===== config.mk =====
export PLATFORM = asap7
export DESIGN_NAME = sync_fifo_param
export DESIGN_NICKNAME = d
export VERILOG_FILES = /design/src/rtl/sync_fifo_param.sv
export SDC_FILE = /design/constraint.sdc
export NUM_CORES = 1
export LEC_CHECK = 0
export ABC_AREA = 1
export BUFFER_PORTS_ARGS = -buffer_cell BUFx2_ASAP7_75t_R
export CAP_MARGIN = 25
export CELL_PAD_IN_SITES_DETAIL_PLACEMENT = 0
export CELL_PAD_IN_SITES_GLOBAL_PLACEMENT = 1
export CORE_MARGIN = 1.5
export CORE_UTILIZATION = 51
export CORNER = TC
export CTS_CLUSTER_DIAMETER = 5
export DETAILED_ROUTE_END_ITERATION = 8
export GPL_TIMING_DRIVEN = 1
export PLACE_DENSITY = 0.86
export SLEW_MARGIN = 40
export SYNTH_ARGS = -nofsm -noshare
export SYNTH_HDL_FRONTEND = slang
export SYNTH_SLANG_ARGS = --single-unit

===== constraint.sdc =====
# times in ps, capacitances in fF
create_clock -name clk_i -period 470 [get_ports clk_i]
set_clock_uncertainty 10 [all_clocks]
set_input_delay 23.5 -clock clk_i [delete_from_list [all_inputs] [get_ports clk_i]]
set_output_delay 23.5 -clock clk_i [all_outputs]
set_load 10 [all_outputs]

===== src/rtl/sync_fifo_param.sv =====
// sync_fifo_param: parametrised single-clock FIFO with FWFT option, level flags, occupancy count and sticky overflow/underflow
module sync_fifo_param #(
  parameter int WIDTH    = 16,
  parameter int DEPTH    = 16,
  parameter int AF_LEVEL = DEPTH - 2,
  parameter int AE_LEVEL = 2,
  parameter int FWFT     = 0
) (
  input  logic                     clk_i,
  input  logic                     rst_i,
  input  logic [WIDTH-1:0]         wdata_i,
  input  logic                     wr_en_i,
  input  logic                     rd_en_i,
  input  logic                     err_clr_i,
  output logic [WIDTH-1:0]         rdata_o,
  output logic                     rvalid_o,
  output logic                     empty_o,
  output logic                     full_o,
  output logic                     almost_full_o,
  output logic                     almost_empty_o,
  output logic [$clog2(DEPTH):0]   level_o,
  output logic                     overflow_o,
  output logic                     underflow_o,
  output logic                     error_o
);
  localparam int AW = $clog2(DEPTH);
  localparam int LW = AW + 1;
  logic [WIDTH-1:0] mem_q [DEPTH];
  logic [AW-1:0] wr_ptr_q, wr_ptr_d, rd_ptr_q, rd_ptr_d;
  logic [LW-1:0] level_q, level_d;
  logic [WIDTH-1:0] rdata_q, rdata_d;
  logic rvalid_q, rvalid_d, ovf_q, ovf_d, udf_q, udf_d, wr_acc, rd_acc;
  assign empty_o        = level_q == '0;
  assign full_o         = level_q == LW'(DEPTH);
  assign almost_full_o  = level_q >= LW'(AF_LEVEL);
  assign almost_empty_o = level_q <= LW'(AE_LEVEL);
  assign level_o        = level_q;
  assign overflow_o     = ovf_q;
  assign underflow_o    = udf_q;
  assign error_o        = ovf_q | udf_q;
  assign rdata_o        = FWFT != 0 ? mem_q[rd_ptr_q] : rdata_q;
  assign rvalid_o       = FWFT != 0 ? !empty_o : rvalid_q;
  always_comb begin
    wr_acc   = wr_en_i & !full_o;
    rd_acc   = rd_en_i & !empty_o;
    wr_ptr_d = wr_acc ? wr_ptr_q + AW'(1) : wr_ptr_q;
    rd_ptr_d = rd_acc ? rd_ptr_q + AW'(1) : rd_ptr_q;
    level_d  = (wr_acc & !rd_acc) ? level_q + LW'(1) :
               (rd_acc & !wr_acc) ? level_q - LW'(1) : level_q;
    rdata_d  = (rd_acc && FWFT == 0) ? mem_q[rd_ptr_q] : rdata_q;
    rvalid_d = rd_acc && FWFT == 0;
    ovf_d    = (wr_en_i & full_o) | (ovf_q & !err_clr_i);
    udf_d    = (rd_en_i & empty_o) | (udf_q & !err_clr_i);
  end
  always_ff @(posedge clk_i) begin
    if (!rst_i) begin
      wr_ptr_q <= '0;
      rd_ptr_q <= '0;
      level_q  <= '0;
      rdata_q  <= '0;
      rvalid_q <= 1'b0;
      ovf_q    <= 1'b0;
      udf_q    <= 1'b0;
    end else begin
      wr_ptr_q <= wr_ptr_d;
      rd_ptr_q <= rd_ptr_d;
      level_q  <= level_d;
      rdata_q  <= rdata_d;
      rvalid_q <= rvalid_d;
      ovf_q    <= ovf_d;
      udf_q    <= udf_d;
    end
  end
  always_ff @(posedge clk_i) begin
    if (rst_i && wr_acc) mem_q[wr_ptr_q] <= wdata_i;
  end
endmodule

==> impl_metrics.ini, run 1 <==
[logic_synthesis]
yosysSeqAreaShare_pct = 33.7
ys_seq_elements = 288
synth_adder_area_share_pct = 0.164
postSynthAreaPerCell_sq_um = 0.132
synth_cell_types = 27
yosys.area.top_type = DFFHQNx1
synth_cells = 1891
synth_xor_area_share_pct = 0.0643
synth_comb_area_leader = simple AND/OR/NAND/NOR gates
synth_simple_gate_area_share_pct = 32.4
synth_area_sq_um = 250
syn-num-nets = 1914
yosysTopAreaCellShare_pct = 33.7
synth_compound_area_share_pct = 25.4
synth_area_leaders = DFFHQNx1 34%, NOR3x1 17%, NOR2x1 12%, OA21x2 11%, AOI21x1 7.0%
ys_warn_count = 1

[timing]
finalHoldViolCount = 0
finalSetupViolations = 0
min_period_ps = 407
fmax_mhz = 2460
worst_slack_ps = 63.0
min_period_over_period_pct = 86.6
rsz0062_at_grt = false
drv_slew = 0
slew_headroom_pct = 37.5
tns_ps = 0
tightest_slew_ps = 200

[setup_path]
r2r_slack_ps = 63
critPathTopFamily = buffers and inverters
cp_common_cell = NOR2x1
r2r-end = mem_q[14][1]
path_cells = NAND2x2 -> NOR2x1 -> AOI21x1 -> BUFx3 -> NAND3x1 -> BUFx10 -> BUFx24 -> OA21x2 -> NOR2x1
critPathArrivalTime_ps = 470
path_class = reg -> reg
worst_ep_required_time_ps = 533
crit_fanout = 57
start_kind = flop
cp_slowest_cell = DFFHQNx1
slowest_delay_ps = 77
r2r-start = level_o[0]
endpoint_kind = flop
path_buf_inv = 3
rr_worst_depth = 9

[finish]
nNetsFinal = 1880
fillers = 2307
diodes = 0
multi_input_area_sq_um = 145
seqCellArea_sq_um = 84.0
drive_gt1_share_pct = 26.6
area_growth_syn_to_layout_pct = 8.02
stdcell_count = 2049

[worst_hold_path]
hp-class = in -> reg
hold_path_depth = 4
worst_hold_path.endpoint = mem_q[14][15]
min_from = wdata_i[15]

[pwr]
ir_worst_vdd_mv = 12.6
p_sw_mw = 1.04
p_seq_share_pct = 33.4
comb_power_share_pct = 30.2
cellLeakagePower_nw = 243
p_int_mw = 1.99
p_per_area_mw_per_mm2 = 11200
pwr-share-clk_pct = 36.4
finalPower_mw = 3.03
switching_share_pct = 34.3

[drt]
vias = 15700
vias_per_cell = 7.67
drtIter0Drc = 270
dr.pass1.iters = 3
drt_wl_total_um = 4830
wire_per_inst_um = 2.35
drc = 0
ant_nets = 0

[global_route]
grt_max_degree = 75
overflow = 0
grt_first_pass_wirelength_um = 7680
grt_usage_pct = 9.14
grt_pass1_vias = 14600

[clock_network]
clk_latency_ps = 93
ctsResizeCount = 0
clkSlewWorstSetupHoldPaths_ps = 12
cts.path.max_buffers = 3
root_buffer = BUFx8
cts.sinks = 288
cts_tree = built
htree_levels = 2
cts_buffers = 40

[place]
preCtsSetupSlack_ps = 89.6
dp_cells = 1944
place.port_buffers = 49
hpwl_um = 2890
gp_congestion = 0.543

[floorplanning]
die_area_sq_um = 631
ios = 50
chipHeight_um = 25.1
initial_core_util_pct = 51.7
die_w_um = 25.1
core_area_sq_um = 483
rows = 81

[run]
maxCapViolations = 0

[status]
status = finished clean
power groups by stage:
stage | sequential [mW] | combinational [mW] | clock, mW
after floorplan | 1.00 | 0.816 | 0
after global placement | 1.03 | 0.888 | 0
after detailed placement | 1.03 | 0.909 | 0
after CTS | 1.01 | 0.917 | 1.11
after global routing | 1.02 | 0.958 | 1.14
final | 1.01 | 0.914 | 1.10
registers in the layout (all words and copies together), names as in the netlist:
register,flops
mem_q,256
rdata_o,16
level_o,5
rd_ptr_q,4
wr_ptr_q,4
overflow_o,1
rvalid_o,1
underflow_o,1
worst max-delay path by stage:
stage / from / endpoint / slack [ps] / depth (start not counted)
3_3_place_gp: level_o[0] / mem_q[12][14] / 94 / 8
4_1_cts: level_o[0] / mem_q[12][14] / 91 / 8
2_1_floorplan: level_o[0] / level_o[3] / 71 / 11
5_1_grt: level_o[0] / mem_q[2][14] / 49 / 9
3_5_place_dp: level_o[0] / mem_q[8][14] / 90 / 8
6_report: level_o[0] / mem_q[14][1] / 63 / 9
cells in the final DEF (no fill, tap or decap), types with 2 or more instances in the layout:
cell / netlist / routed
INVx2: 0 / 2
BUFx4f: 0 / 3
OR2x2: 5 / 5
AOI21x1: 150 / 150
INVx4: 1 / 2
BUFx2: 165 / 85
BUFx10: 0 / 12
INVx1: 127 / 122
INVx5: 0 / 3
OAI21x1: 125 / 125
NAND3x1: 20 / 20
BUFx24: 0 / 9
NAND2x2: 2 / 2
NOR2x1: 351 / 351
AOI22x1: 8 / 8
AND2x2: 12 / 12
OA21x2: 275 / 275
BUFx3: 35 / 23
DFFHQNx1: 288 / 286
INVx6: 0 / 3
BUFx6f: 0 / 10
INVx3: 0 / 9
BUFx8: 0 / 5
NAND2x1: 20 / 20
FAx1: 2 / 2
AO21x1: 21 / 21
OR3x1: 17 / 17
AND3x1: 3 / 3
BUFx16f: 0 / 36
NOR3x1: 257 / 257
synthesized netlist by cell type:
cell,instances
AND2x2,12
NOR3x1,257
AO21x1,21
INVx1,127
AND4x1,1
AOI21x1,150
FAx1,2
AO32x1,1
NOR2x2,1
OAI21x1,125
AND3x1,3
NAND2x1,20
NOR2x1,351
XNOR2x2,1
NAND3x1,20
BUFx2,165
INVx4,1
BUFx4,1
OR3x1,17
OR2x2,5
NAND2x2,2
DFFHQNx1,288
AOI22x1,8
OR4x1,1
OA21x2,275
OA211x2,1
BUFx3,35
per-stage QoR:
stage | instance area [sq um] | hold slack (ps) | util, %
final | 270 | 3.10 | 55.8
after global routing | 270 | 2.22 | 55.8
after CTS | 269 | 0.0331 | 55.6
after detailed placement | 249 | 55.1 | 51.5
after global placement | 248 | 54.6 | 51.3
after floorplan | 250 | 29.7 | -
worst register-to-register path: cells and delay by family (launching register included):
kind                   cells  stage delay (ps)
flip-flops                 1               77
AO/OA/AOI/OAI              2              107
AND/OR/NAND/NOR            4               86
buffers and inverters      3              110
cells by family (layout without fill, tap and decap cells):
kind of cell	count (synthesis)	count (layout)
adders and majority gates	2	2
and+or+nand+nor	690	690
buffers and inverters	329	325
xor gates and xnor gates	1	1
AOI/OAI and AO/OA	581	581
DFF	288	288
what timing repair did:
item,4_1_cts,5_1_grt
setup buffers,0,0
setup endpoints to repair,0,0
hold endpoints to repair,269,0
hold buffers,31,0
cell type report:
type / instances / area share (%)
multi-input combinational: 1274 / 53.7
sequential: 288 / 31.2
clock buffer: 58 / 5.99
timing repair buffer: 125 / 4.71
inverter: 128 / 2.14
tap: 162 / 1.75
clock inverter: 14 / 0.552
routing by layer:
layer  part of all wire, %  wire length, um  global-route usage [%]
M7                       0                0                       0
M6                       0                0                       0
M5                     2.0               98                    1.52
M4                     7.9              383                    2.07
M3                      48             2340                    18.4
M2                      42             2000                    22.4
Note: power is estimated with default switching activity, not from simulation.
==> run 2, diff against run 1 <==
--- a/config.mk
+++ b/config.mk
@@ -6,17 +6,18 @@
 export NUM_CORES = 1
 export LEC_CHECK = 0
 export ABC_AREA = 1
-export BUFFER_PORTS_ARGS = -buffer_cell BUFx2_ASAP7_75t_R
 export CAP_MARGIN = 25
 export CELL_PAD_IN_SITES_DETAIL_PLACEMENT = 0
 export CELL_PAD_IN_SITES_GLOBAL_PLACEMENT = 1
 export CORE_MARGIN = 1.5
-export CORE_UTILIZATION = 51
+export CORE_UTILIZATION = 52
 export CORNER = TC
 export CTS_CLUSTER_DIAMETER = 5
+export CTS_CLUSTER_SIZE = 12
 export DETAILED_ROUTE_END_ITERATION = 8
+export DONT_BUFFER_PORTS = 1
 export GPL_TIMING_DRIVEN = 1
-export PLACE_DENSITY = 0.86
+export PLACE_DENSITY = 0.93
 export SLEW_MARGIN = 40
 export SYNTH_ARGS = -nofsm -noshare
 export SYNTH_HDL_FRONTEND = slang
==> run 2 against run 1 <==
  * Worst hold slack better by 1.9 ps
  * Highest routed layer unchanged
  * Clock-buffer cell count down 5
  * Clock power down 6%
  * Critical endpoint is now mem_q[8][1]
==> impl_metrics.ini, run 2 (synthesis results as in run 1) <==
[drt]
drtIter0Drc = 202
drc = 0
dr.pass1.iters = 4
vias_per_cell = 7.71
drt_wl_total_um = 4700
wire_per_inst_um = 2.30
vias = 15700
ant_nets = 0

[clock_network]
clkSlewWorstSetupHoldPaths_ps = 12
htree_levels = 2
cts.path.max_buffers = 3
root_buffer = BUFx8
cts.sinks = 288
clk_latency_ps = 91
cts_buffers = 38
cts_tree = built

[setup_path]
cp_slowest_cell = DFFHQNx2
slowest_delay_ps = 72
crit_fanout = 128
path_cells = NAND2x2 -> NOR2x1 -> AOI21x1 -> BUFx3 -> NAND3x1 -> BUFx24 -> OA21x2 -> NOR2x1 -> BUFx2
endpoint_kind = flop
worst_ep_required_time_ps = 534
critPathArrivalTime_ps = 509
start_kind = flop
cp_common_cell = NOR2x1
path_class = reg -> reg

[floorplanning]
rows = 80
initial_core_util_pct = 52.8
die_area_sq_um = 620
die_w_um = 24.9
ios = 50
chipHeight_um = 24.9
core_area_sq_um = 472

[pwr]
finalPower_mw = 2.93
cellLeakagePower_nw = 240
comb_power_share_pct = 30.5
switching_share_pct = 34.5
p_seq_share_pct = 34.4
p_int_mw = 1.92
pwr-share-clk_pct = 35.1
ir_worst_vdd_mv = 7.59
p_per_area_mw_per_mm2 = 11000
p_sw_mw = 1.01

[finish]
final_util_pct = 56.6
diodes = 0
stdcell_area_sq_um = 267
largest_reg_flops = 256
area_growth_syn_to_layout_pct = 7.19
nNetsFinal = 1879
final_common_cell = NOR2x1
drive_gt1_share_pct = 26.4
stdcell_count = 2040
mostFrequentLayoutCells = 351 x NOR2x1, 284 x DFFHQNx1, 275 x OA21x2, 257 x NOR3x1, 150 x AOI21x1
regMostFlops = mem_q

[timing]
tns_ps = 0
min_period_over_period_pct = 94.7
finalHoldViolCount = 0
worst_slack_ps = 24.7
finalSetupViolations = 0
fmax_mhz = 2250
drv_slew = 0
hold_ws_ps = 4.98
min_period_ps = 445
rsz0062_at_grt = false
slew_headroom_pct = 9.67
tightest_slew_ps = 289

[global_route]
grt_pass1_vias = 14400
grt_max_degree = 129
overflow = 0
grt_first_pass_wirelength_um = 7440
grt_usage_pct = 9.04

[place]
place_area_sq_um = 245
dp_cells = 1892
preCtsSetupSlack_ps = 92.6
hpwl_um = 2790
gp_congestion = 0.549
place.port_buffers = 0

[run]
maxCapViolations = 0

[worst_hold_path]
hp-class = in -> reg

[status]
status = finished clean
[run 2: changes by cell type in the layout (fill, tap and decap cells not counted), sizes merged]
cell,change
CKINVDC,-1
BUF,-4
INV,-2
[run 2: cell type report]
| cell class | instances | area, sq um |
|---|---|---|
| Clock buffer | 53 | 15.1 |
| Tap cell | 160 | 4.67 |
| Fill cell | 2221 | 205 |
| Clock inverter | 11 | 0.933 |
| Sequential cell | 288 | 84.1 |
| Multi-Input combinational cell | 1274 | 145 |
| Inverter | 128 | 5.76 |
| Timing Repair Buffer | 126 | 12.2 |
[run 2: final timing paths]
kind | cells past startpoint | start | slack (ps) | end
worst max-delay path | 9 | level_o[1] | 25 | mem_q[8][1]
worst min-delay path | 4 | wdata_i[15] | 5 | mem_q[1][15]
worst min register to register | 2 | mem_q[15][6] | 55 | mem_q[15][6]
worst max register to register | 9 | level_o[1] | 25 | mem_q[8][1]
[run 2: metal layers]
metal / vias to the layer above / wire [um] / track usage [%]
M1: 6185 / - / -
M2: 8730 / 1860 / 22.1
M3: 695 / 2260 / 18.1
M4: 117 / 438 / 1.86
M5: 0 / 138 / 2.01
M6: 0 / 0 / 0
M7: - / 0 / 0
[run 2: critical path: cells and delay by family, from the launching register on]
family / cells / cell delay (ps)
flops: 1 / 72
simple gates: 4 / 75
buf+inv: 3 / 92
compound gates: 2 / 91
[run 2: repair_timing]
action | CTS | global route
endpoints found under the hold margin | 288 | 0
setup endpoints to repair | 0 | 6
setup buffers | 0 | 3
gates resized for setup | 0 | 2
hold buffers | 80 | 0
[run 2: power groups by stage]
| stage | registers, mW | logic, mW | clock network [mW] |
|---|---|---|---|
| floorplan | 1.00 | 0.816 | 0 |
| global placement | 1.03 | 0.836 | 0 |
| detailed placement | 1.03 | 0.844 | 0 |
| CTS | 1.01 | 0.882 | 1.03 |
| global route | 1.02 | 0.935 | 1.06 |
| finish | 1.01 | 0.893 | 1.03 |
==> run 3, diff against run 2 <==
--- a/config.mk
+++ b/config.mk
@@ -10,14 +10,14 @@
 export CELL_PAD_IN_SITES_DETAIL_PLACEMENT = 0
 export CELL_PAD_IN_SITES_GLOBAL_PLACEMENT = 1
 export CORE_MARGIN = 1.5
-export CORE_UTILIZATION = 52
+export CORE_UTILIZATION = 56
 export CORNER = TC
 export CTS_CLUSTER_DIAMETER = 5
 export CTS_CLUSTER_SIZE = 12
 export DETAILED_ROUTE_END_ITERATION = 8
 export DONT_BUFFER_PORTS = 1
 export GPL_TIMING_DRIVEN = 1
-export PLACE_DENSITY = 0.93
+export PLACE_DENSITY = 0.95
 export SLEW_MARGIN = 40
 export SYNTH_ARGS = -nofsm -noshare
 export SYNTH_HDL_FRONTEND = slang
==> constraint.sdc (replaced) <==
# times in ps, capacitances in fF
create_clock -name clk_i -period 568 [get_ports clk_i]
set_clock_uncertainty 10 [all_clocks]
set_input_delay 28.4 -clock clk_i [delete_from_list [all_inputs] [get_ports clk_i]]
set_output_delay 28.4 -clock clk_i [all_outputs]
set_load 10 [all_outputs]
==> run 3 against run 2 <==
  * Register-to-register slack improved by 52 ps
  * First-iteration DRC count increased by 32%
  * Worst hold slack got worse by 2.0 ps
  * Non-clock buffer count increased by 33
  * Worst setup slack improved by 52 ps
  * Cell area decreased by 0.28%
  * Combinational power decreased by 18%
  * Critical path depth unchanged
  * Largest cell class unchanged
  * Highest routed layer unchanged
==> impl_metrics.ini, run 3 (synthesis results as in run 1) <==
[timing]
drv_slew = 0
tightest_slew_ps = 213
rsz0062_at_grt = false
min_period_over_period_pct = 86.4
fmax_mhz = 2040
finalSetupViolations = 0
finalHoldViolCount = 0
min_period_ps = 491
tns_ps = 0
slew_headroom_pct = 33.3

[place]
hpwl_um = 2820
gp_congestion = 0.550
place_area_sq_um = 245
place.port_buffers = 0

[finish]
drive_gt1_share_pct = 27.9
regMostFlops = mem_q
final_util_pct = 60.9
fillers = 1989
stdcell_area_sq_um = 267
area_growth_syn_to_layout_pct = 6.89
largest_reg_flops = 256
diodes = 0
final_common_cell = NOR2x1
nNetsFinal = 1913
mostFrequentLayoutCells = 351 x NOR2x1, 286 x DFFHQNx1, 275 x OA21x2, 257 x NOR3x1, 150 x AOI21x1

[setup_path]
worst_ep_required_time_ps = 644
endpoint_kind = flop
r2r-end = mem_q[12][1]
path_cells = NAND2x2 -> NOR2x1 -> AOI21x1 -> NAND3x1 -> BUFx24 -> BUFx24 -> OA21x2 -> NOR2x1 -> BUFx2
slowest_delay_ps = 79
cp_slowest_cell = DFFHQNx1
start_kind = flop
r2r_slack_ps = 77
critPathArrivalTime_ps = 566
r2r-start = level_o[0]
startpoint = level_o[0]
crit_fanout = 69
endpoint = mem_q[12][1]
path_class = reg -> reg
rr_worst_depth = 9

[clock_network]
cts_buffers = 39
cts.sinks = 288
htree_levels = 2
root_buffer = BUFx4
ctsResizeCount = 0
clk_latency_ps = 101
clkSlewWorstSetupHoldPaths_ps = 17
post-cts-setup-buffers = 0
cts.path.max_buffers = 3
cts_tree = built

[drt]
drtIter0Drc = 267
wl_m3_um = 2420
dr.pass1.iters = 4
ant_nets = 0
vias = 16000
drt_wl_total_um = 4770
wl_m2_um = 1830
vias_per_cell = 7.70
wire_per_inst_um = 2.30
m4WireLength_um = 427
drc = 0

[pwr]
p_per_area_mw_per_mm2 = 8200
finalPower_mw = 2.19
ir_worst_vdd_mv = 6.89
cellLeakagePower_nw = 241

[global_route]
grt_max_degree = 129
grt_usage_pct = 9.74
overflow = 0
grt_pass1_vias = 14800
grt_first_pass_wirelength_um = 7630

[floorplanning]
rows = 77
initial_core_util_pct = 57.0
die_w_um = 24.1
chipHeight_um = 24.1
core_area_sq_um = 438
die_area_sq_um = 581
ios = 50

[worst_hold_path]
hold_path_depth = 4
hp-class = in -> reg

[status]
status = finished clean

[run]
maxCapViolations = 0
run 3: cell count changes in the layout (fill, tap and decap cells not counted), sizes merged:
| cell | before | now |
|---|---|---|
| BUF | 179 | 215 |
| INV | 139 | 143 |
run 3: power by group:
group	switching, mW	internal [mW]	leakage [nW]
Combinational	0.475	0.255	162
Sequential	0.0758	0.760	62.5
Clock	0.253	0.368	16.0
Total	0.803	1.38	241
run 3: repair_timing:
action	CTS	global route
hold buffers	111	0
setup endpoints to repair	0	0
hold endpoints to repair	288	0
run 3: routing by layer:
| layer | share of wire, % | up-vias | GRT usage [%] |
|---|---|---|---|
| M7 | 0 | - | 0 |
| M2 | 38 | 8869 | 23.1 |
| M1 | - | 6259 | - |
| M5 | 2.1 | 0 | 1.62 |
| M4 | 8.9 | 110 | 1.99 |
| M3 | 51 | 730 | 20.5 |
| M6 | 0 | 0 | 0 |
run 3: stage by stage:
stage	worst slack, ps	hold slack [ps]	std cells
final	77.2	2.97	2074
after global routing	74.4	0.390	2074
after CTS	140	0.545	2070
after detailed placement	150	20.8	1888
after global placement	159	21.0	1880
after floorplan	169	34.6	1891
run 3: how the worst min path moves through the flow:
stage	from	slack, ps	end
global route	wdata_i[13]	0.4	mem_q[5][13]
CTS	wdata_i[2]	0.5	mem_q[8][2]
finish	wdata_i[11]	3	mem_q[2][11]
global placement	rst_i	21	rd_ptr_q[2]
floorplan	rd_en_i	35	rdata_o[6]
detailed placement	rst_i	21	rd_ptr_q[2]
run 3: layout make-up:
class                           count  area (sq um)  share of cell area (%)
Tap cell                          154          4.49                    1.68
Timing Repair Buffer              159          16.1                    6.05
Clock inverter                     15          1.33                   0.497
Inverter                          128          5.77                    2.16
Sequential cell                   288          84.0                    31.5
Clock buffer                       56          10.2                    3.84
Multi-Input combinational cell   1274           145                    54.3
run 3: worst max-delay path, delay by kind of cell (launching register included):
kind | cells | cell delay [ps]
AOI/OAI and AO/OA | 2 | 107
DFF | 1 | 79
and+or+nand+nor | 4 | 92
buffers and inverters | 3 | 105
